<file path="src/rtl/triangle_fifo_reader_if.sv">
// Read-side bundle between the TriangleFIFO and CalcLine: FIFO read port plus the
// valid/ready record stream. The reader takes the master view, the environment the slave.
interface triangle_fifo_reader_if #(
    parameter int DATA_W = 224
);
    logic [DATA_W-1:0] TriangleFIFO_ReadData;
    logic              TriangleFIFO_empty;
    logic              TriangleFIFO_pop;
    logic [DATA_W-1:0] TriangleFIFO_CalcLine_Data;
    logic              TriangleFIFO_CalcLine_valid;
    logic              CalcLine_TriangleFIFO_ready;

    modport master (
        input  TriangleFIFO_ReadData,
        input  TriangleFIFO_empty,
        output TriangleFIFO_pop,
        output TriangleFIFO_CalcLine_Data,
        output TriangleFIFO_CalcLine_valid,
        input  CalcLine_TriangleFIFO_ready
    );

    modport slave (
        output TriangleFIFO_ReadData,
        output TriangleFIFO_empty,
        input  TriangleFIFO_pop,
        input  TriangleFIFO_CalcLine_Data,
        input  TriangleFIFO_CalcLine_valid,
        output CalcLine_TriangleFIFO_ready
    );
endinterface

</file>
<file path="src/rtl/triangle_fifo_reader.sv">
// TriangleFIFO read controller: pops records, hides the FIFO read latency behind a
// 2-entry skid buffer and streams records to CalcLine, with frame flush and dispatch count.
module triangle_fifo_reader #(
    parameter int DATA_W       = 224,
    parameter int READ_LATENCY = 1,
    parameter int CNT_W        = 16
) (
    input  logic                   clk100,
    input  logic                   rst_n,
    input  logic                   nextFrame,
    triangle_fifo_reader_if.master fifoBus,
    output logic [CNT_W-1:0]       Dispatch_count
);
    localparam int IW = $clog2(READ_LATENCY + 1);

    logic [1:0]        occReg;
    logic [1:0]        occNext;
    logic [DATA_W-1:0] bufReg [2];
    logic [DATA_W-1:0] bufNext [2];
    logic              flightReg [READ_LATENCY];
    logic [IW-1:0]     discardReg;
    logic [IW-1:0]     discardNext;
    logic [CNT_W-1:0]  countReg;
    logic [CNT_W-1:0]  countNext;

    logic              headValid;
    logic [DATA_W-1:0] headData;
    logic              transfer;
    logic              popComb;
    logic              retBit;
    logic              retLive;
    logic [IW-1:0]     inflightCnt;
    logic [IW-1:0]     liveInflight;
    logic [3:0]        commitment;
    logic [1:0]        wrIdx;

    assign headValid = (occReg != 2'd0);
    assign headData  = bufReg[0];
    assign transfer  = headValid && fifoBus.CalcLine_TriangleFIFO_ready;
    assign retBit    = flightReg[READ_LATENCY-1];
    // A returning beat owed to a flushed frame is swallowed while the discard count is non-zero.
    assign retLive   = retBit && (discardReg == '0);
    assign wrIdx     = occReg - 2'(transfer);

    always_comb begin
        inflightCnt = '0;
        for (int i = 0; i < READ_LATENCY; i++) begin
            inflightCnt = inflightCnt + IW'(flightReg[i]);
        end
    end

    assign liveInflight = inflightCnt - discardReg;
    assign commitment   = 4'(occReg) + 4'(liveInflight) - 4'(transfer);

    // Only pop when the buffer can absorb every live beat still on its way back.
    always_comb begin
        popComb = 1'b0;
        if (rst_n && !nextFrame && !fifoBus.TriangleFIFO_empty && (commitment < 4'd2)) begin
            popComb = 1'b1;
        end
    end

    always_comb begin
        occNext     = occReg;
        bufNext     = bufReg;
        countNext   = countReg;
        discardNext = discardReg;
        if (nextFrame) begin
            occNext     = 2'd0;
            bufNext[0]  = '0;
            bufNext[1]  = '0;
            countNext   = '0;
            // Everything still travelling after this edge belongs to the dropped frame.
            discardNext = inflightCnt - IW'(retBit);
        end else begin
            occNext = occReg + 2'(retLive) - 2'(transfer);
            if (transfer) begin
                bufNext[0] = bufReg[1];
                if (countReg != '1) begin
                    countNext = countReg + CNT_W'(1);
                end
            end
            if (retLive) begin
                bufNext[wrIdx[0]] = fifoBus.TriangleFIFO_ReadData;
            end
            if (retBit && (discardReg != '0)) begin
                discardNext = discardReg - IW'(1);
            end
        end
    end

    always_ff @(posedge clk100 or negedge rst_n) begin
        if (!rst_n) begin
            occReg     <= 2'd0;
            discardReg <= '0;
            countReg   <= '0;
        end else begin
            occReg     <= occNext;
            discardReg <= discardNext;
            countReg   <= countNext;
        end
    end

    genvar gi;
    generate
        for (gi = 0; gi < 2; gi++) begin : gBuf
            always_ff @(posedge clk100 or negedge rst_n) begin
                if (!rst_n) begin
                    bufReg[gi] <= '0;
                end else begin
                    bufReg[gi] <= bufNext[gi];
                end
            end
        end

        // One bit per pop in flight; the last stage lines up with ReadData being valid.
        for (gi = 0; gi < READ_LATENCY; gi++) begin : gFlight
            if (gi == 0) begin : gHead
                always_ff @(posedge clk100 or negedge rst_n) begin
                    if (!rst_n) begin
                        flightReg[gi] <= 1'b0;
                    end else begin
                        flightReg[gi] <= popComb;
                    end
                end
            end else begin : gTail
                always_ff @(posedge clk100 or negedge rst_n) begin
                    if (!rst_n) begin
                        flightReg[gi] <= 1'b0;
                    end else begin
                        flightReg[gi] <= flightReg[gi-1];
                    end
                end
            end
        end
    endgenerate

    assign fifoBus.TriangleFIFO_pop            = popComb;
    assign fifoBus.TriangleFIFO_CalcLine_valid = headValid;
    assign fifoBus.TriangleFIFO_CalcLine_Data  = headData;
    assign Dispatch_count                      = countReg;

    holdStable: assert property (@(posedge clk100) disable iff (!rst_n)
        (headValid && !fifoBus.CalcLine_TriangleFIFO_ready && !nextFrame)
            |=> (headValid && $stable(headData)));

    occBound: assert property (@(posedge clk100) disable iff (!rst_n)
        occNext <= 2'd2);

endmodule

</file>
<file path="src/flat_wrapper.sv">
// flat-port wrapper written by rule: the top's interface ports become plain ports
module triangle_fifo_reader_flat 
#(
    parameter int DATA_W       = 224,
    parameter int READ_LATENCY = 1,
    parameter int CNT_W        = 16
)
  (clk100, rst_n, nextFrame, Dispatch_count, fifoBus_TriangleFIFO_ReadData, fifoBus_TriangleFIFO_empty, fifoBus_TriangleFIFO_pop, fifoBus_TriangleFIFO_CalcLine_Data, fifoBus_TriangleFIFO_CalcLine_valid, fifoBus_CalcLine_TriangleFIFO_ready);
  triangle_fifo_reader_if #(.DATA_W(DATA_W)) fifoBus_i ();
  input  logic clk100;
  input  logic rst_n;
  input  logic nextFrame;
  output logic [CNT_W-1:0] Dispatch_count;
  input wire logic [$bits(fifoBus_i.TriangleFIFO_ReadData)-1:0] fifoBus_TriangleFIFO_ReadData;
  input wire logic [$bits(fifoBus_i.TriangleFIFO_empty)-1:0] fifoBus_TriangleFIFO_empty;
  output wire logic [$bits(fifoBus_i.TriangleFIFO_pop)-1:0] fifoBus_TriangleFIFO_pop;
  output wire logic [$bits(fifoBus_i.TriangleFIFO_CalcLine_Data)-1:0] fifoBus_TriangleFIFO_CalcLine_Data;
  output wire logic [$bits(fifoBus_i.TriangleFIFO_CalcLine_valid)-1:0] fifoBus_TriangleFIFO_CalcLine_valid;
  input wire logic [$bits(fifoBus_i.CalcLine_TriangleFIFO_ready)-1:0] fifoBus_CalcLine_TriangleFIFO_ready;
  assign fifoBus_i.TriangleFIFO_ReadData = fifoBus_TriangleFIFO_ReadData;
  assign fifoBus_i.TriangleFIFO_empty = fifoBus_TriangleFIFO_empty;
  assign fifoBus_TriangleFIFO_pop = fifoBus_i.TriangleFIFO_pop;
  assign fifoBus_TriangleFIFO_CalcLine_Data = fifoBus_i.TriangleFIFO_CalcLine_Data;
  assign fifoBus_TriangleFIFO_CalcLine_valid = fifoBus_i.TriangleFIFO_CalcLine_valid;
  assign fifoBus_i.CalcLine_TriangleFIFO_ready = fifoBus_CalcLine_TriangleFIFO_ready;
  triangle_fifo_reader #(.DATA_W(DATA_W), .READ_LATENCY(READ_LATENCY), .CNT_W(CNT_W)) u_core (.clk100(clk100), .rst_n(rst_n), .nextFrame(nextFrame), .fifoBus(fifoBus_i), .Dispatch_count(Dispatch_count));
endmodule
</file>
<file path="config.mk">
export PLATFORM = asap7
export DESIGN_NAME = triangle_fifo_reader_flat
export DESIGN_NICKNAME = d
export VERILOG_FILES = /design/src/rtl/triangle_fifo_reader_if.sv /design/src/rtl/triangle_fifo_reader.sv /design/src/flat_wrapper.sv
export SDC_FILE = /design/constraint.sdc
export NUM_CORES = 1
export LEC_CHECK = 0
export ABC_AREA = 1
export BUFFER_PORTS_ARGS = -buffer_cell BUFx4_ASAP7_75t_R
export CAP_MARGIN = 40
export CORE_ASPECT_RATIO = 0.9
export CORE_MARGIN = 1.2
export CORE_UTILIZATION = 41
export CORNER = TC
export CTS_BUF_LIST = BUFx8_ASAP7_75t_R BUFx16f_ASAP7_75t_R
export DETAILED_ROUTE_END_ITERATION = 8
export GPL_TIMING_DRIVEN = 1
export PLACE_DENSITY = 0.62
export SLEW_MARGIN = 30
export SYNTH_ARGS = -nofsm -noshare
export SYNTH_HDL_FRONTEND = slang
export SYNTH_SLANG_ARGS = --single-unit
export TNS_END_PERCENT = 1
</file>
<file path="constraint.sdc">
# times in ps, capacitances in fF
create_clock -name clk100 -period 300 [get_ports clk100]
set_input_delay 60 -clock clk100 [delete_from_list [all_inputs] [get_ports clk100]]
set_output_delay 60 -clock clk100 [all_outputs]
set_load 1 [all_outputs]
</file>
<file path="asap7_excerpts/config.mk">
# Some lines of asap7/config.mk
# The design's config.mk overrides what is set with ?=.
export DONT_USE_CELLS          = *x1p*_ASAP7* *xp*_ASAP7*
export DONT_USE_CELLS          += SDF* ICG*
export PLACE_DENSITY ?= 0.60
export MIN_ROUTING_LAYER       ?= M2
export MIN_CLK_ROUTING_LAYER   ?= M4
export MAX_ROUTING_LAYER       ?= M7
</file>
<file path="asap7_excerpts/tech.lef">
# Some lines of asap7/lef/asap7_tech_1x_201209.lef
LAYER M1
  TYPE ROUTING ;
  DIRECTION VERTICAL ;
  PITCH 0.036 ;
  WIDTH 0.018 ;
END M1
LAYER M2
  TYPE ROUTING ;
  DIRECTION HORIZONTAL ;
  WIDTH 0.018 ;
  PITCH 0.045 0.036 ;
END M2
LAYER M3
  TYPE ROUTING ;
  DIRECTION VERTICAL ;
  PITCH 0.036 ;
  WIDTH 0.018 ;
END M3
LAYER M4
  TYPE ROUTING ;
  DIRECTION HORIZONTAL ;
  PITCH 0.048 ;
  WIDTH 0.024 ;
END M4
LAYER M5
  TYPE ROUTING ;
  DIRECTION VERTICAL ;
  PITCH 0.048 ;
  WIDTH 0.024 ;
END M5
LAYER M6
  TYPE ROUTING ;
  DIRECTION HORIZONTAL ;
  PITCH 0.064 ;
  WIDTH 0.032 ;
END M6
LAYER M7
  TYPE ROUTING ;
  DIRECTION VERTICAL ;
  PITCH 0.064 ;
  WIDTH 0.032 ;
  TYPE ROUTING ;
  DIRECTION VERTICAL ;
END M7
# Some lines of asap7/lef/asap7sc7p5t_28_R_1x_220121a.lef
SITE asap7sc7p5t
  CLASS CORE ;
  SIZE 0.054 BY 0.270 ;
END asap7sc7p5t
</file>
<file path="asap7_excerpts/setRC.tcl">
# Some lines of asap7/setRC.tcl
# kohm/um and fF/um, for estimates until the routed wires are extracted.
set_layer_rc -layer M2 -resistance 4.62311E-02 -capacitance 1.84542E-01
set_layer_rc -layer M3 -resistance 3.63251E-02 -capacitance 1.53955E-01
set_layer_rc -layer M4 -resistance 2.03083E-02 -capacitance 1.89434E-01
set_layer_rc -layer M5 -resistance 1.93005E-02 -capacitance 1.71593E-01
set_layer_rc -layer M6 -resistance 1.18619E-02 -capacitance 1.76146E-01
set_layer_rc -layer M7 -resistance 1.25311E-02 -capacitance 1.47030E-01
set_wire_rc -signal -resistance 3.23151E-02 -capacitance 1.73323E-01
set_wire_rc -clock -resistance 5.13971E-02 -capacitance 1.44549E-01
</file>
<file path="asap7_excerpts/cells.lib">
/* Excerpt of the cell library that the flow read, with its values unchanged. Cells: for some kinds
   of gate, the type with the most instances after synthesis of run 1. It also covers part of the
   worst setup path after layout of run 1. Some of that path's arcs have their delay table, with
   only the index points near the path's slews and loads. Of an arc's conditions, only those that
   set its delay on the path are kept. The other tables are samples, cut to their first index
   points. Units and nominal conditions, the same in each file, are given once. Other cells,
   attributes and tables are omitted. */
/* asap7/lib/NLDM/asap7sc7p5t_AO_RVT_TT_nldm_211120.lib.gz */
library (asap7sc7p5t_AO_RVT_TT_nldm_211120) {
  delay_model : table_lookup;
  capacitive_load_unit (1,ff);
  leakage_power_unit : "1pW";
  time_unit : "1ps";
  voltage_unit : "1V";
  nom_temperature : 25;
  nom_voltage : 0.7;
  operating_conditions (PVT_0P7V_25C) {
    process : 1;
    temperature : 25;
    voltage : 0.7;
  }
  lu_table_template (delay_template_7x7_x1) {
    variable_1 : input_net_transition;
    variable_2 : total_output_net_capacitance;
  }
  cell (AO21x1_ASAP7_75t_R) {
    area : 0.08748;
    pin (Y) {
      direction : output;
      function : "(A1 * A2) + (B)";
      max_capacitance : 46.08;
      timing () {
        related_pin : "B";
        timing_sense : positive_unate;
        timing_type : combinational;
        when : "(!A1 * A2)";
        cell_rise (delay_template_7x7_x1) {
          index_1 ("5, 10");
          index_2 ("0.72, 1.44, 2.88");
          values ( \
            "13.7514, 16.8361, 22.6744", \
            "15.5146, 18.6053, 24.4576" \
          );
        }
      }
    }
    pin (A1) {
      direction : input;
      capacitance : 0.556025;
    }
    pin (A2) {
      direction : input;
      capacitance : 0.57002;
    }
    pin (B) {
      direction : input;
      capacitance : 0.570737;
    }
  }
}
/* asap7/lib/NLDM/asap7sc7p5t_INVBUF_RVT_TT_nldm_220122.lib.gz */
library (asap7sc7p5t_INVBUF_RVT_TT_nldm_211120) {
  lu_table_template (delay_template_7x7_x1) {
    variable_1 : input_net_transition;
    variable_2 : total_output_net_capacitance;
  }
  cell (BUFx2_ASAP7_75t_R) {
    area : 0.0729;
    leakage_power () {
      value : 136.426;
    }
    pin (Y) {
      direction : output;
      function : "A";
      max_capacitance : 92.16;
    }
    pin (A) {
      direction : input;
      capacitance : 0.534279;
    }
  }
  cell (BUFx4f_ASAP7_75t_R) {
    area : 0.11664;
    pin (Y) {
      direction : output;
      function : "A";
      max_capacitance : 184.32;
      timing () {
        related_pin : "A";
        timing_sense : positive_unate;
        timing_type : combinational;
        cell_rise (delay_template_7x7_x1) {
          index_1 ("10, 20, 40");
          index_2 ("2.88, 5.76, 11.52");
          values ( \
            "18.1406, 21.4667, 27.5154", \
            "21.4466, 24.7324, 30.7449", \
            "26.5543, 29.9432, 36.0322" \
          );
        }
      }
    }
    pin (A) {
      direction : input;
      capacitance : 1.00419;
    }
  }
  cell (INVx1_ASAP7_75t_R) {
    area : 0.04374;
    leakage_power () {
      value : 51.1588;
    }
    pin (Y) {
      direction : output;
      function : "!A";
      max_capacitance : 46.08;
    }
    pin (A) {
      direction : input;
      capacitance : 0.619928;
    }
  }
}
/* asap7/lib/NLDM/asap7sc7p5t_OA_RVT_TT_nldm_211120.lib.gz */
library (asap7sc7p5t_OA_RVT_TT_nldm_211120) {
  lu_table_template (delay_template_7x7_x1) {
    variable_1 : input_net_transition;
    variable_2 : total_output_net_capacitance;
  }
  cell (OA21x2_ASAP7_75t_R) {
    area : 0.10206;
    pin (Y) {
      direction : output;
      function : "(A1 * B) + (A2 * B)";
      max_capacitance : 92.16;
      timing () {
        related_pin : "A2";
        timing_sense : positive_unate;
        timing_type : combinational;
        cell_rise (delay_template_7x7_x1) {
          index_1 ("5, 10, 20");
          index_2 ("1.44, 2.88, 5.76");
          values ( \
            "20.4887, 24.1613, 30.5242", \
            "21.9589, 25.6327, 31.9927", \
            "25.0815, 28.7889, 35.1427" \
          );
        }
      }
    }
    pin (A1) {
      direction : input;
      capacitance : 0.554684;
    }
    pin (A2) {
      direction : input;
      capacitance : 0.584891;
    }
    pin (B) {
      direction : input;
      capacitance : 0.572654;
    }
  }
}
/* asap7/lib/NLDM/asap7sc7p5t_SEQ_RVT_TT_nldm_220123.lib */
library (asap7sc7p5t_SEQ_RVT_TT_nldm_220123) {
  lu_table_template (delay_template_7x7) {
    variable_1 : input_net_transition;
    variable_2 : total_output_net_capacitance;
  }
  power_lut_template (passive_power_template_7x1) {
    variable_1 : input_transition_time;
  }
  cell (DFFASRHQNx1_ASAP7_75t_R) {
    area : 0.37908;
    leakage_power () {
      value : 288.555;
    }
    pin (QN) {
      direction : output;
      function : "IQN";
      max_capacitance : 46.08;
      timing () {
        related_pin : "CLK";
        timing_sense : non_unate;
        timing_type : rising_edge;
        cell_rise (delay_template_7x7) {
          index_1 ("10, 20");
          index_2 ("0.72, 1.44, 2.88");
          values ( \
            "53.0107, 58.1956, 66.7304", \
            "56.3661, 61.5683, 70.0939" \
          );
        }
      }
    }
    pin (CLK) {
      direction : input;
      capacitance : 0.462899;
      internal_power () {
        when : "(!D * !RESETN * !SETN * !QN)";
        rise_power (passive_power_template_7x1) {
          index_1 ("5, 10, 20");
          values ( \
            "0.267014, 0.264108, 0.259228" \
          );
        }
      }
    }
    pin (D) {
      direction : input;
      capacitance : 0.561679;
    }
    pin (RESETN) {
      direction : input;
      capacitance : 0.73979;
    }
    pin (SETN) {
      direction : input;
      capacitance : 1.07945;
    }
    ff (IQN,IQNN) {
      clear : "!SETN";
      clocked_on : "CLK";
      next_state : "!D";
      preset : "!RESETN";
    }
  }
}
/* asap7/lib/NLDM/asap7sc7p5t_SIMPLE_RVT_TT_nldm_211120.lib.gz */
library (asap7sc7p5t_SIMPLE_RVT_TT_nldm_211120) {
  lu_table_template (delay_template_7x7_x1) {
    variable_1 : input_net_transition;
    variable_2 : total_output_net_capacitance;
  }
  power_lut_template (power_template_7x7_x1) {
    variable_1 : input_transition_time;
    variable_2 : total_output_net_capacitance;
  }
  cell (AND4x1_ASAP7_75t_R) {
    area : 0.10206;
    pin (Y) {
      direction : output;
      function : "(A * B * C * D)";
      max_capacitance : 46.08;
      timing () {
        related_pin : "A";
        timing_sense : positive_unate;
        timing_type : combinational;
        cell_rise (delay_template_7x7_x1) {
          index_1 ("10, 20, 40");
          index_2 ("1.44, 2.88");
          values ( \
            "31.7214, 38.6715", \
            "34.3027, 41.2806", \
            "39.5415, 46.5247" \
          );
        }
      }
    }
    pin (A) {
      direction : input;
      capacitance : 0.59462;
    }
    pin (B) {
      direction : input;
      capacitance : 0.552521;
    }
    pin (C) {
      direction : input;
      capacitance : 0.549304;
    }
    pin (D) {
      direction : input;
      capacitance : 0.567779;
    }
  }
  cell (NOR2x1_ASAP7_75t_R) {
    area : 0.08748;
    leakage_power () {
      value : 82.0628;
    }
    pin (Y) {
      direction : output;
      function : "(!A * !B)";
      max_capacitance : 46.08;
      internal_power () {
        related_pin : "B";
        rise_power (power_template_7x7_x1) {
          index_1 ("5, 10, 20");
          index_2 ("0.72, 1.44");
          values ( \
            "0.228081, 0.232551", \
            "0.22085, 0.227728", \
            "0.215885, 0.21955" \
          );
        }
      }
    }
    pin (A) {
      direction : input;
      capacitance : 1.00136;
    }
    pin (B) {
      direction : input;
      capacitance : 1.01718;
    }
  }
}
</file>
# Word level (Yosys, flattened, before mapping)
# Index checks and enable logic that the tools add are counted.
# Widths: inputs -> output; s select.
[totals]
regBits = 468
inputBits = 229
out_inout_bits = 242
elab_cells = 50
[classes]
add_sub_neg = 9
order_cmp = 3
n_eq_ne = 1
mux = 14
bitwise = 2
n_reduce_logical = 15
[ops]
columns = ["operator", "n"]
rows = [
  ["$mux 448", 2],
  ["$mux 224", 3],
  ["$bwmux 448", 1],
  ["$demux 224 s1", 1],
  ["$mux 16", 3],
  ["$add 16x1->16 const B", 1],
  ["$ne 16x16->1 const B", 1],
  ["$reduce_bool 2->1", 5],
  ["$logic_and 1x1->1", 7],
  ["$lt 4x2->1 const B", 1],
  ["$sub 4x1->4", 1],
  ["$add 2x1->3", 1],
  ["$mux 1", 3],
  ["$sub 1x1->1", 3],
  ["$add 2x1->2", 1],
  ["$ge 2x2->1 const B", 1],
  ["$logic_not 1->1", 2],
  ["$lt 2x1->1 const B", 1],
  ["$mux 2", 1],
  ["$not 1->2", 1],
  ["$reduce_and 2->1", 1],
  ["$sub 2x1->2", 1],
  ["$not 1->1", 1],
  ["$sub 1x1->1 const B", 1],
]

# Longest topological paths before layout
# Gate-level depths: netlist of run 1.
[depth]
ltp_word = 11
ltp_mapped = 10
depth_no_buf = 8

# Least setup slack after synthesis of run 1
# No wires, ideal clock.
[synth_timing]
path_kind = "register to register"
from = "reg u_core.countReg[3], in the netlist u_core.Dispatch_count[3]"
to = "reg u_core.countReg[10], in the netlist u_core.Dispatch_count[10]"
setup_ps = 20.5
t_arrival_ps = 271.3
required_ps = 279.5
slack_ps = 8.3
path_stages_with_launch = 9
n_path_buf = 1
period_less_slack_ps = 291.7
path_cell_list = "DFFASRHQNx1 > NOR2x2 > NAND2x2 > NOR2x2 > AOI21x1 > AND2x4 > BUFx12f > NAND2x2 > NAND2x2"
[synth_via]
elab_chain_cells = 4
word_cells_on_any_way = 7
cone_classes = "add/sub (1); eq/ne (1); mux (3); reduce/logical (2)"
[synth_lines]
columns = ["item", "line", "source"]
rows = [
  ["start, declared", "triangle_fifo_reader.sv:23", "logic [CNT_W-1:0] countReg;"],
  ["start signal, assigned", "triangle_fifo_reader.sv:100", "countReg <= countNext;"],
  ["$add 16x1->16", "triangle_fifo_reader.sv:80", "countNext = countReg + CNT_W'(1);"],
  ["$mux 16", "triangle_fifo_reader.sv:79", "if (countReg != '1) begin"],
  ["$mux 16", "triangle_fifo_reader.sv:77", "if (transfer) begin"],
  ["$mux 16", "triangle_fifo_reader.sv:68", "if (nextFrame) begin"],
]
# Parallel ways exist; a longest one is shown, timed or not. The select of a mux whose other input is x is not followed.
# A chain may end at the register's enable or synchronous reset.

# Worst setup path after layout of run 1
[layout_timing]
from = "reg u_core.occReg[0]"
to = "out fifoBus_TriangleFIFO_pop"
[layout_via]
elab_chain_cells = 6
word_cells_on_any_way = 7
cone_classes = "add/sub (2); order compare (1); mux (1); reduce/logical (3)"
[layout_lines]
columns = ["item", "line", "source"]
rows = [
  ["start, declared", "triangle_fifo_reader.sv:16", "logic [1:0] occReg;"],
  ["start signal, assigned", "triangle_fifo_reader.sv:98", "occReg <= occNext;"],
  ["branches (longest 2 deep; another with $add 2x1->3)", "--", ""],
  ["$sub 4x1->4 *", "triangle_fifo_reader.sv:53", "assign commitment = 4'(occReg) + 4'(liveInflight) - 4'(transfer);"],
  ["$lt 4x2->1 *", "triangle_fifo_reader.sv:58", "if (rst_n && !nextFrame && !fifoBus.TriangleFIFO_empty && (commitment < 4'd2)) begin"],
  ["$logic_and 1x1->1 *", "triangle_fifo_reader.sv:58", ""],
  ["$mux 1 *", "triangle_fifo_reader.sv:58", ""],
  ["end, declared", "flat_wrapper.sv:16", "output wire logic [$bits(fifoBus_i.TriangleFIFO_pop)-1:0] fifoBus_TriangleFIFO_pop;"],
]
# Mark *: on every way between the ends.

# The excerpt's cells in the synthesized netlist of run 1
[synth_cell_usage]
columns = ["cell_type", "n", "total_area_um2"]
rows = [
  ["DFFASRHQNx1", 468, 177.409],
  ["INVx1", 465, 20.339],
  ["NOR2x1", 354, 30.968],
  ["BUFx2", 328, 23.911],
  ["AO21x1", 144, 12.597],
  ["OA21x2", 89, 9.083],
  ["BUFx4f", 9, 1.050],
  ["AND4x1", 1, 0.102],
  ["other types (20)", 740, 99.363],
  ["all cells", 2598, 374.823],
]

# Cell delays on the worst setup path of the routed design of run 1
# Extracted parasitics: loads include the wires, and delays are computed at the effective capacitance, not at the whole load.
[layout_path_start]
path_kind = "register to output"
launch_clock_arrival_ps = 100.9
[layout_path_arcs]
columns = ["cell_type", "pins", "edge_in_out", "wire_delay_in_ps", "in_slew_ps", "load_fF", "arc_delay_ps"]
rows = [
  ["DFFASRHQNx1", "CLK -> QN", "rise -> rise", 0.0, 16.8, 2.04, 64.0],
  ["BUFx3", "A -> Y", "rise -> rise", 0.2, 32.3, 2.01, 24.5],
  ["OA21x2", "A2 -> Y", "rise -> rise", 0.2, 11.1, 0.62, 20.2],
  ["AO21x1", "B -> Y", "rise -> rise", 0.0, 8.6, 0.67, 14.8],
  ["AND4x1", "A -> Y", "rise -> rise", 0.0, 10.8, 1.86, 33.9],
  ["BUFx4f", "A -> Y", "rise -> rise", 0.2, 25.3, 1.66, 21.3],
]
[layout_capture]
t_arrival_ps = 280.5
required_ps = 240.0
slack_ps = -40.5

==> summary.md, run 1 <==
| Metric | Value |
|---|---|
| Number of routed nets with antenna violations | `0` |
| Crit-path slowest cell | `DFFASRHQNx1` |
| VDD IR max | `5.84 mV` |
| Cell variety after synth | `28` |
| DR pass1 iterations | `4` |
| Fmax | `2940 MHz` |
| Top Ports | `471` |
| Die height | `31.1 um` |
| Violated checks | `negative setup slack` |
| Setup TNS | `-50.2 ps` |
| Gr ovfl total | `0` |
| Yosys top cell area share | `47.3%` |
| Vias in the first global route | `25618` |
| Hold Fails Final Rpt | `0` |
| Worst stage delay on the critical path | `64 ps` |
| Critical Path RT | `240 ps` |
| Area leader, netlist | `DFFASRHQNx1` |
| Post-detail-place hpwl | `6.54 mm` |
| Setup ws final | `-40.5 ps` |
| Initial DRC count | `551` |
| Routability congestion estimate | `0.562` |
| CTS tree | `done` |
| Fraction of layout cells with a size suffix above 1 | `32.8%` |
| Cell Pwr Density | `6990 mW/mm^2` |
| CORE AREA | `902 um^2` |
| Maximum buffer depth of the clock tree | `3` |
| Primary FF master, synth | `DFFASRHQNx1` |
| Worst Path Class, Setup | `register to primary output` |
| GRT Total Usage | `10.2%` |
| Cell Rows | `105` |
| Warnings, synthesis | `1` |
| Htree depth | `1` |
| Post-Synthesis Cells | `2598` |
| Area grow syn2layout | `27.9%` |
| Hold slack | `5.23 ps` |
| Register area share after synthesis | `47.3%` |
| Num Clock Sinks | `468` |
| FF+latch count, synth | `468` |
| Residual DRC | `0` |
| Synth top area cells | `DFFASRHQNx1 47%, AOI211x1 8.8%, OAI22x1 8.7%, NOR2x1 8.3%, BUFx2 6.4%` |
| Final period util | `114%` |
| Die area | `0.00107 mm^2` |
| MaxCap Viol Count | `0` |
| Min-Delay Path Class | `input port to register` |
| # diodes | `0` |
| Wire per inst | `2.29 um` |
| Outcome | `finished with violations` |
| Slew headroom | `25.9%` |
| Clock insertion delay at the later pin of the skew report | `101 ps` |
| Worst slew pin tran | `237 ps` |
| Worst Setup End Kind | `primary output` |
| Critical-path cell list | `BUFx3 -> OA21x2 -> AO21x1 -> AND4x1 -> BUFx4f` |
| IO buf count | `470` |
| Slew Viols, Final | `0` |
| Commonest non-fill, non-tap cells in the layout | `468 x DFFASRHQNx1, 468 x TIEHIx1, 460 x INVx1` |
| Post-synth ARST share | `100%` |
| Crit-path max FO | `3` |
| Via count | `26929` |
| Fin crit period | `341 ps` |
| Mean Syn Cell Area | `0.144 um^2` |
| Pleak | `0.354 uW` |
| Nets | `3946` |
| TritonCTS Buffers | `28` |
| Clk slew on worst S/H paths | `18 ps` |
| CP startpoint kind | `register` |
| CP Data Arrival Time | `281 ps` |
| Clk root buf | `BUFx8` |
| First-pass GRT wire length | `14.2 mm` |
| Largest net degree at the start of global routing | `94` |
| Final wirelength | `9.16 mm` |
| Fill cells | `4444` |
| Setup-failing EPs final | `3` |
| Chip width | `34.3 um` |
| RSZ-0062 raised after global routing | `true` |
| Vias per Instance | `6.73` |
| Layout Skew | `10.4 ps` |
| Initial Utilization | `41.6%` |
| Syn Std Cell Area | `375 um^2` |
[metal layers]
| layer | share of wire, % | wire [um] | track usage [%] |
|---|---|---|---|
| M6 | 0 | 0 | 0 |
| M5 | 4.1 | 371 | 2.28 |
| M3 | 49 | 4470 | 20.6 |
| M7 | 0 | 0 | 0 |
| M2 | 37 | 3400 | 24.1 |
| M4 | 9.9 | 909 | 2.70 |
[through the flow]
stage / instance area, um^2 / cells / worst slack [ps] / util [%] / power, uW
2_1_floorplan: 395 / 3065 / 8.29 / - / 1650
3_3_place_gp: 436 / 3521 / 3.47 / 48.3 / 1880
3_5_place_dp: 436 / 3521 / -0.949 / 48.3 / 1890
4_1_cts: 476 / 3966 / -46.6 / 52.8 / 3360
5_1_grt: 480 / 4001 / -56.5 / 53.2 / 3470
6_report: 480 / 4001 / -40.5 / 53.2 / 3350
[cell type report]
cell class                      count  area (um^2)  share of cell area, %
Sequential cell                   468          177                   37.0
Multi-Input combinational cell   1250          145                   30.3
Timing Repair Buffer             1023         96.0                   20.0
Inverter                          478         21.5                   4.48
Tie cell                          468         20.5                   4.27
Clock buffer                       34         9.74                   2.03
Tap cell                          263         7.67                   1.60
Clock inverter                     17         1.47                  0.307
[path summary, 6_finish.rpt]
kind                            cells after the start  slack [ps]                                                       end                          startpoint
worst max-delay path                                5         -41                                  fifoBus_TriangleFIFO_pop          u_core.occReg[0]$_DFF_PN0_
worst min-delay path                                4           5                            u_core.bufReg[203]$_DFFE_PN0P_  fifoBus_TriangleFIFO_ReadData[203]
worst max register to register                      7           2                             u_core.bufReg[67]$_DFFE_PN0P_          u_core.occReg[0]$_DFF_PN0_
worst min register to register                      1          54                            u_core.bufReg[117]$_DFFE_PN0P_      u_core.bufReg[117]$_DFFE_PN0P_
max in group asynchronous                           4         129                            u_core.bufReg[107]$_DFFE_PN0P_                               rst_n
min in group asynchronous                           3           9  u_core.fifoBus.TriangleFIFO_CalcLine_Data[114]$_DFF_PN0_                               rst_n
[state kept, by name (all words and copies together), names as in the netlist]
| signal | flops |
|---|---|
| u_core.Dispatch_count | 16 |
| u_core.bufReg | 224 |
| u_core.discardReg | 1 |
| u_core.occReg | 2 |
| u_core.fifoBus.TriangleFIFO_CalcLine_Data | 224 |
| u_core.flightReg | 1 |
[cell usage after synthesis (3+ instances only)]
master	instances
DFFASRHQNx1	468
INVx1	465
NOR2x1	354
BUFx2	328
OAI22x1	224
AOI211x1	189
AO21x1	144
NAND2x1	113
OA21x2	89
BUFx3	57
AOI21x1	47
OAI21x1	41
NAND2x2	22
INVx2	12
BUFx4f	9
XOR2x2	7
AND2x2	6
BUFx6f	5
NOR2x2	5
AND3x1	3
NAND3x1	3
[cells by family after synthesis]
logic type             Yosys count  synth area share (%)
AND/OR/NAND/NOR                509                  12.4
XOR/XNOR                         7                 0.300
other                            1                0.0117
AO/OA/AOI/OAI                  734                  26.1
flip-flops                     468                  47.3
buffers and inverters          879                  13.9
[power by group]
part	internal, uW	switching (uW)	leakage, uW
combinational	361	431	0.270
sequential	1140	24.3	0.0675
clock	707	685	0.0166
[critical path, delay by kind of cell (launching register included)]
| family | cells | cell delay [ps] |
|---|---|---|
| AO/OA/AOI/OAI | 2 | 35 |
| flip-flops | 1 | 64 |
| buffers and inverters | 2 | 46 |
| AND/OR/NAND/NOR | 1 | 34 |
[repair_timing]
action | 4_1_cts | 5_1_grt
gates resized for setup | 26 | 24
hold buffers | 393 | 35
setup buffers | 1 | 0
pin swaps | 0 | 2
hold endpoints to repair | 402 | 36
endpoints found under the setup margin | 13 | 187
No activity file was read; power rests on OpenSTA's default activity.
==> run 2, diff against run 1 <==
Settings changed: ABC_AREA 1 to unset, PLACE_DENSITY 0.62 to 0.61.
==> run 2 against run 1 <==
Compared with the run above:
- hold slack gained 2.5 ps
- combinational power fell by 7.7%
- the run still ends with negative setup slack unresolved
- cell count grew 0.17%
- largest power group unchanged
- clock power hardly changed
- maximum frequency shrank 1.4%
- flip-flop and latch count unchanged
- clock skew grew 0.90 ps
==> summary.md, run 2 <==
| Metric | Value |
|---|---|
| Fin crit period | `345 ps (+4.72 ps)` |
| # diodes | `0 (unchanged)` |
| Largest net degree at the start of global routing | `113 (+20%)` |
| Residual DRC | `0 (unchanged)` |
| Worst Path Class, Setup | `register to primary output` |
| Routability congestion estimate | `0.570 (+1.5%)` |
| Vias in the first global route | `28042 (+9.5%)` |
| Final wirelength | `10.7 mm (+17%)` |
| IO buf count | `470 (unchanged)` |
| Cell Pwr Density | `6620 mW/mm^2 (-5.2%)` |
| Worst R2R End | `u_core.fifoBus.TriangleFIFO_CalcLine_Data[108]$_DFF_PN0_` |
| CP Data Arrival Time | `285 ps (+5 ps)` |
| Synth top area cells | `DFFASRHQNx1 46%, AOI221x1 12%, AND3x1 10%, BUFx2 8.6%, AO22x2 6.1%` |
| Clk root buf | `BUFx8` |
| Total chip power | `3250 uW (-3.1%)` |
| Syn Std Cell Area | `384 um^2 (+2.4%)` |
| Initial Utilization | `41.7% (+0.12 points)` |
| Min-Delay Path Class | `input port to register` |
| DR pass1 iterations | `4 (unchanged)` |
| Worst slew pin tran | `218 ps (-19.5 ps)` |
| Vias per Instance | `7.63 (+13%)` |
| Clock insertion delay at the later pin of the skew report | `102 ps (about the same)` |
| Flop2flop setup slack | `-20 ps (-22 ps)` |
| TritonCTS Buffers | `27 (-3.6%)` |
| VDD IR max | `4.92 mV (-16%)` |
| Hold EP | `u_core.bufReg[101]$_DFFE_PN0P_` |
| Fill cells | `4510 (+1.5%)` |
| Hold wc startpoint | `fifoBus_TriangleFIFO_ReadData[101]` |
| Area grow syn2layout | `27.7%` |
| Fraction of layout cells with a size suffix above 1 | `41.6% (+8.8 points)` |
| CTS tree | `done` |
| Gr ovfl total | `0 (unchanged)` |
| RSZ-0062 raised after global routing | `true` |
| Maximum buffer depth of the clock tree | `3 (unchanged)` |
| Via count | `30567 (+14%)` |
| Crit-path max FO | `2 (-1)` |
| Wire per inst | `2.67 um (+17%)` |
| Chip width | `34.7 um (+1.1%)` |
| Outcome | `finished with violations` |
| Clk slew on worst S/H paths | `17 ps (about the same)` |
| Htree depth | `1 (unchanged)` |
| Cell Rows | `106 (+0.95%)` |
| Reg2Reg Launch Point | `u_core.occReg[0]$_DFF_PN0_` |
| Post-synth ARST share | `100% (unchanged)` |
| Setup-failing EPs final | `229 (+226)` |
| Layout Skew | `11.3 ps (+0.902 ps)` |
| GRT Total Usage | `11.3% (+1.1 points)` |
| Register area share after synthesis | `46.2% (-1.1 points)` |
| Cell variety after synth | `35 (+25%)` |
| Post-detail-place hpwl | `6.96 mm (+6.4%)` |
| First-pass GRT wire length | `16.1 mm (+13%)` |
| FF+latch count, synth | `468 (unchanged)` |
| Commonest non-fill, non-tap cells in the layout | `468 x DFFASRHQNx1, 468 x TIEHIx1, 463 x BUFx4` |
| Worst reg2reg path depth | `8 (+1)` |
| Initial DRC count | `675 (+23%)` |
| Post-Synthesis Cells | `2631 (+1.3%)` |
| Nets | `3951 (+0.13%)` |
| Num Clock Sinks | `468 (unchanged)` |
| Most frequent cells after synthesis | `468 x DFFASRHQNx1, 468 x INVx1, 455 x BUFx2` |
| Primary FF master, synth | `DFFASRHQNx1` |
| Slew headroom | `32.0% (+6.1 points)` |
| Number of routed nets with antenna violations | `0 (unchanged)` |
| Fmax | `2900 MHz (-1.4%)` |
| Mean Syn Cell Area | `0.146 um^2 (+1.2%)` |
| Yosys top cell area share | `46.2% (-1.1 points)` |
| CP startpoint kind | `register` |
| Slew Viols, Final | `0 (unchanged)` |
| Hold path depth | `3 (-1)` |
| Die area | `0.00109 mm^2 (+2.3%)` |
| Area leader, netlist | `DFFASRHQNx1` |
| Top Ports | `471 (unchanged)` |
| Pleak | `0.406 uW (+15%)` |
| Critical Path RT | `240 ps (about the same)` |
| Worst Setup End Kind | `primary output` |
| CORE AREA | `921 um^2 (+2.2%)` |
| Finished Layout Cells | `4008 (+0.17%)` |
| Inst Count DP | `3482 (-1.1%)` |
| Setup ws final | `-45.2 ps (-4.72 ps)` |
| Violated checks | `negative setup slack` |
| Warnings, synthesis | `1 (unchanged)` |
| MaxCap Viol Count | `0 (unchanged)` |
| Final period util | `115% (+1.6 points)` |
| Die height | `31.4 um (+1.1%)` |
| Hold Fails Final Rpt | `0 (unchanged)` |
[run 2: cell count changes after synthesis, sizes merged, moves of 10 or more]
cell | previous run | this run
OA21 | 89 | 228
OAI21 | 41 | 4
BUF | 401 | 483
OAI22 | 224 | 0
AO21 | 144 | 5
INV | 478 | 468
AND3 | 4 | 453
AOI21 | 47 | 1
NAND2 | 135 | 8
NOR2 | 359 | 7
AO22 | 0 | 225
AOI211 | 189 | 3
AOI221 | 0 | 224
[run 2: how the worst max path moves through the flow]
stage / from / endpoint / slack (ps)
after CTS: u_core.flightReg$_DFF_PN0_ / fifoBus_TriangleFIFO_pop / -53
final: u_core.flightReg$_DFF_PN0_ / fifoBus_TriangleFIFO_pop / -45
after global placement: fifoBus_CalcLine_TriangleFIFO_ready / u_core.bufReg[19]$_DFFE_PN0P_ / 3
after global routing: u_core.flightReg$_DFF_PN0_ / fifoBus_TriangleFIFO_pop / -58
after floorplan: fifoBus_CalcLine_TriangleFIFO_ready / u_core.bufReg[100]$_DFFE_PN0P_ / 12
after detailed placement: fifoBus_CalcLine_TriangleFIFO_ready / u_core.bufReg[19]$_DFFE_PN0P_ / 3
[run 2: cell families (layout without fill, tap and decap cells)]
family / count (synthesis) / in the layout / synth area share, %
buffers and inverters: 951 / 1595 / 14.7
AOI/OAI and AO/OA: 705 / 705 / 27.3
and+or+nand+nor: 505 / 505 / 11.7
DFF: 468 / 468 / 46.2
other: 1 / 468 / 0.0114
xor gates and xnor gates: 1 / 1 / 0.0418
[run 2: final cells by class]
| class | count | area, um^2 | share of cell area, % |
|---|---|---|---|
| Clock inverter | 17 | 1.44 | 0.295 |
| Timing Repair Buffer | 1078 | 103 | 21.0 |
| Tap cell | 266 | 7.76 | 1.58 |
| Clock buffer | 32 | 9.10 | 1.86 |
| Multi-Input combinational cell | 1211 | 150 | 30.6 |
| Tie cell | 468 | 20.5 | 4.18 |
| Sequential cell | 468 | 177 | 36.2 |
| Inverter | 468 | 20.7 | 4.22 |
[run 2: timing repair]
item	in CTS	in global routing
cloned	0	3
endpoints found under the hold margin	500	20
gates resized for setup	26	59
pin swaps	7	53
endpoints found under the setup margin	6	425
hold buffers	430	20
setup buffers	7	16
[run 2: critical path, cell delays in order, from the launching register on]
cell	delay [ps]
DFFASRHQNx1	63
BUFx3	25
NAND2x1	11
AO22x2	24
AND4x2	41
BUFx6f	20
[run 2: per-layer routing]
metal	routed length (um)	track usage [%]	vias up
M7	0	0	-
M6	6	0.0286	0
M5	372	2.29	8
M4	1240	2.82	351
M3	5320	23.2	2348
M2	3770	26.9	17286
M1	-	-	10574
[run 2: per-stage QoR]
step / area [um^2] / setup TNS (ps) / hold slack, ps / util (%) / setup WS [ps]
global route: 490 / -3766 / 0.0699 / 53.2 / -58.1
CTS: 483 / -346 / 0.00977 / 52.4 / -52.6
finish: 490 / -1257 / 7.74 / 53.2 / -45.2
floorplan: 404 / 0 / 38.8 / - / 11.9
global placement: 440 / 0 / 60.8 / 47.7 / 2.58
detailed placement: 440 / 0 / 61.2 / 47.7 / 2.55
[run 2: report_power, final]
part / internal, uW / switching (uW) / total (uW)
logic: 366 / 364 / 731
registers: 1120 / 36.4 / 1160
clock network: 666 / 693 / 1360
total: 2150 / 1090 / 3250
==> run 3, diff against run 2 <==
Clock period 300 ps to 400 ps, I/O delays scaled along.
==> run 3 against run 2 <==
Compared with the run above:
- the flow now finishes without violations
- sequential power decreased by 25%
- total power is 27% lower
- sequential share of layout area increased by 2.1 points
- core utilization fell by 2.9 points
- flip-flop and latch count stayed put
- first-iteration DRC count is 3.0% lower
- routed wire length fell by 6.0%
- cell count is 7.6% lower
- clock power is 26% lower
- via count fell by 6.0%
- design area decreased by 5.5%
- critical path type unchanged
- largest power group unchanged
==> summary.md, run 3 (synthesized netlist as in run 2, its figures left out) <==
| Metric | Value |
|---|---|
| Initial Utilization | `41.7% (unchanged)` |
| Largest net degree at the start of global routing | `125 (+11%)` |
| Logic pwr share | `20.8% (-1.7 points)` |
| GRT Total Usage | `10.6% (-0.67 points)` |
| Commonest non-fill, non-tap cells in the layout | `471 x INVx1, 468 x DFFASRHQNx1, 468 x TIEHIx1` |
| Clk slew on worst S/H paths | `17 ps (about the same)` |
| Cell Rows | `106 (unchanged)` |
| Clk root buf | `BUFx8` |
| DR pass1 iterations | `4 (unchanged)` |
| Sw Pwr | `801 uW (-27%)` |
| Sequential power share | `36.6% (+1.0 points)` |
| Place WS | `29.6 ps (+27.0 ps)` |
| CTS tree | `done` |
| Min-Delay Path Class | `input port to register` |
| Worst Path Class, Setup | `register to primary output` |
| Setup-failing EPs final | `0 (-100%)` |
| Residual DRC | `0 (unchanged)` |
| Leading cell type in the layout, fill and taps excluded | `INVx1` |
| Worst Setup End Kind | `primary output` |
| Initial DRC count | `655 (-3.0%)` |
| Gr ovfl total | `0 (unchanged)` |
| Slew headroom | `23.6% (-8.4 points)` |
| Hold wc startpoint | `fifoBus_TriangleFIFO_ReadData[104]` |
| Final wirelength | `10.1 mm (-6.0%)` |
| Fill cells | `4507 (-0.067%)` |
| Area grow syn2layout | `20.6%` |
| RSZ-0062 raised after global routing | `false` |
| Pleak | `0.364 uW (-10%)` |
| Pint | `1570 uW (-27%)` |
| CP startpoint kind | `register` |
| Slew Viols, Final | `0 (unchanged)` |
| Maximum buffer depth of the clock tree | `3 (unchanged)` |
| Final period util | `95.7%` |
| Number of routed nets with antenna violations | `0 (unchanged)` |
| Die area | `0.00109 mm^2 (unchanged)` |
| Worst reg2reg path depth | `5 (-3)` |
| Clk pwr share | `42.6% (+0.7 points)` |
| Vias per Instance | `7.76 (+1.7%)` |
| Top Ports | `471 (unchanged)` |
| MaxCap Viol Count | `0 (unchanged)` |
| CP Data Arrival Time | `303 ps (+18 ps)` |
| Critical Path RT | `320 ps (+80 ps)` |
| Hold path depth | `2 (-1)` |
| Reg2Reg Launch Point | `u_core.Dispatch_count[10]$_DFFE_PN0P_` |
| Switching portion of total power | `33.8% (+0.11 points)` |
| Hold Fails Final Rpt | `0 (unchanged)` |
| Crit-path max FO | `37 (+35)` |
| Fmax | `2610 MHz` |
| Vias in the first global route | `26178 (-6.6%)` |
| VDD IR max | `3.34 mV (-32%)` |
| Outcome | `complete, no violations` |
| Chip width | `34.7 um (unchanged)` |
| Fin crit period | `383 ps` |
| Layout Skew | `11.5 ps (+0.161 ps)` |
| Final Instance Area | `463 um^2 (-5.5%)` |
| Setup ws final | `17.0 ps (+62.2 ps)` |
| Post-layout util | `50.3% (-2.9 points)` |
| Htree depth | `1 (unchanged)` |
| Nets | `3648 (-7.7%)` |
| Worst R2R End | `u_core.Dispatch_count[6]$_DFFE_PN0P_` |
| First-pass GRT wire length | `15.2 mm (-5.8%)` |
| Die height | `31.4 um (unchanged)` |
| Cell Area, Placed | `433 um^2 (-1.5%)` |
| Flop2flop setup slack | `45 ps (+64 ps)` |
| Num Clock Sinks | `468 (unchanged)` |
| Via count | `28738 (-6.0%)` |
| Clock insertion delay at the later pin of the skew report | `105 ps (+3 ps)` |
| TritonCTS Buffers | `28 (+3.7%)` |
| Wire per inst | `2.72 um (+1.6%)` |
| CORE AREA | `921 um^2 (unchanged)` |
| Worst slew pin tran | `245 ps (+26.9 ps)` |
| # diodes | `0 (unchanged)` |
| Hold EP | `u_core.bufReg[104]$_DFFE_PN0P_` |
| IO buf count | `470 (unchanged)` |
| Routability congestion estimate | `0.555 (-2.6%)` |
| Post-detail-place hpwl | `6.41 mm (-7.9%)` |
| Fraction of layout cells with a size suffix above 1 | `36.0% (-5.6 points)` |
| Cell Pwr Density | `5120 mW/mm^2 (-23%)` |
[run 3: changes by cell type in the layout (fill, tap and decap cells not counted), sizes merged]
cell     before  now
BUF        1110  804
INV         485  487
CKINVDC       0    1
[run 3: cell type report]
class | instances | area (um^2) | area share (%)
tie cells | 468 | 20.5 | 4.42
clock buffers | 30 | 8.89 | 1.92
inverters | 468 | 20.5 | 4.43
repair buffers | 774 | 76.5 | 16.5
clock inverters | 20 | 1.69 | 0.365
flip-flops and latches | 468 | 177 | 38.3
multi-input cells | 1211 | 150 | 32.4
well taps | 266 | 7.76 | 1.67
[run 3: repair_timing]
action	in CTS	in global routing
hold endpoints to repair	239	11
pin swaps	0	4
hold buffers	214	11
setup buffers	3	4
endpoints found under the setup margin	2	2
gates resized for setup	0	1
[run 3: worst max-delay path by stage]
stage / from / to / slack, ps / cells past startpoint
finish: u_core.occReg[0]$_DFF_PN0_ / fifoBus_TriangleFIFO_CalcLine_valid / 17 / 3
global route: u_core.flightReg$_DFF_PN0_ / fifoBus_TriangleFIFO_pop / 0.5 / 5
CTS: u_core.flightReg$_DFF_PN0_ / fifoBus_TriangleFIFO_pop / -2 / 5
detailed placement: fifoBus_CalcLine_TriangleFIFO_ready / u_core.bufReg[1]$_DFFE_PN0P_ / 30 / 6
global placement: fifoBus_CalcLine_TriangleFIFO_ready / u_core.bufReg[223]$_DFFE_PN0P_ / 30 / 6
floorplan: fifoBus_CalcLine_TriangleFIFO_ready / u_core.bufReg[100]$_DFFE_PN0P_ / 92 / 9
[run 3: metrics by stage]
| stage | setup TNS, ps | total power, uW | hold slack [ps] | cells |
|---|---|---|---|---|
| 5_1_grt | 0 | 2450 | 0.144 | 3705 |
| 3_5_place_dp | 0 | 1330 | 67.1 | 3417 |
| 2_1_floorplan | 0 | 1170 | 58.8 | 3098 |
| 6_report | 0 | 2370 | 6.71 | 3705 |
| 4_1_cts | -2.38 | 2370 | 0.00226 | 3684 |
| 3_3_place_gp | 0 | 1330 | 68.5 | 3417 |
[run 3: critical path: stages, from the launching register on]
cell	delay, ps
DFFASRHQNx1	76
NAND2x1	31
BUFx6f	39
BUFx4	41
[run 3: layer usage]
metal  vias up  track usage [%]  wire length (um)
M4         345             2.78              1120
M3        1953             21.3              4920
M1        9968                -                 -
M6           0                0                 0
M2       16472             25.7              3660
M5           0             2.24               366
M7           -                0                 0
[run 3: power groups by stage]
stage / registers [uW] / logic (uW) / clock network (uW)
after floorplan: 884 / 285 / 0
after global placement: 888 / 441 / 0
after detailed placement: 889 / 443 / 0
after CTS: 868 / 482 / 1020
after global routing: 868 / 518 / 1060
final: 867 / 493 / 1010
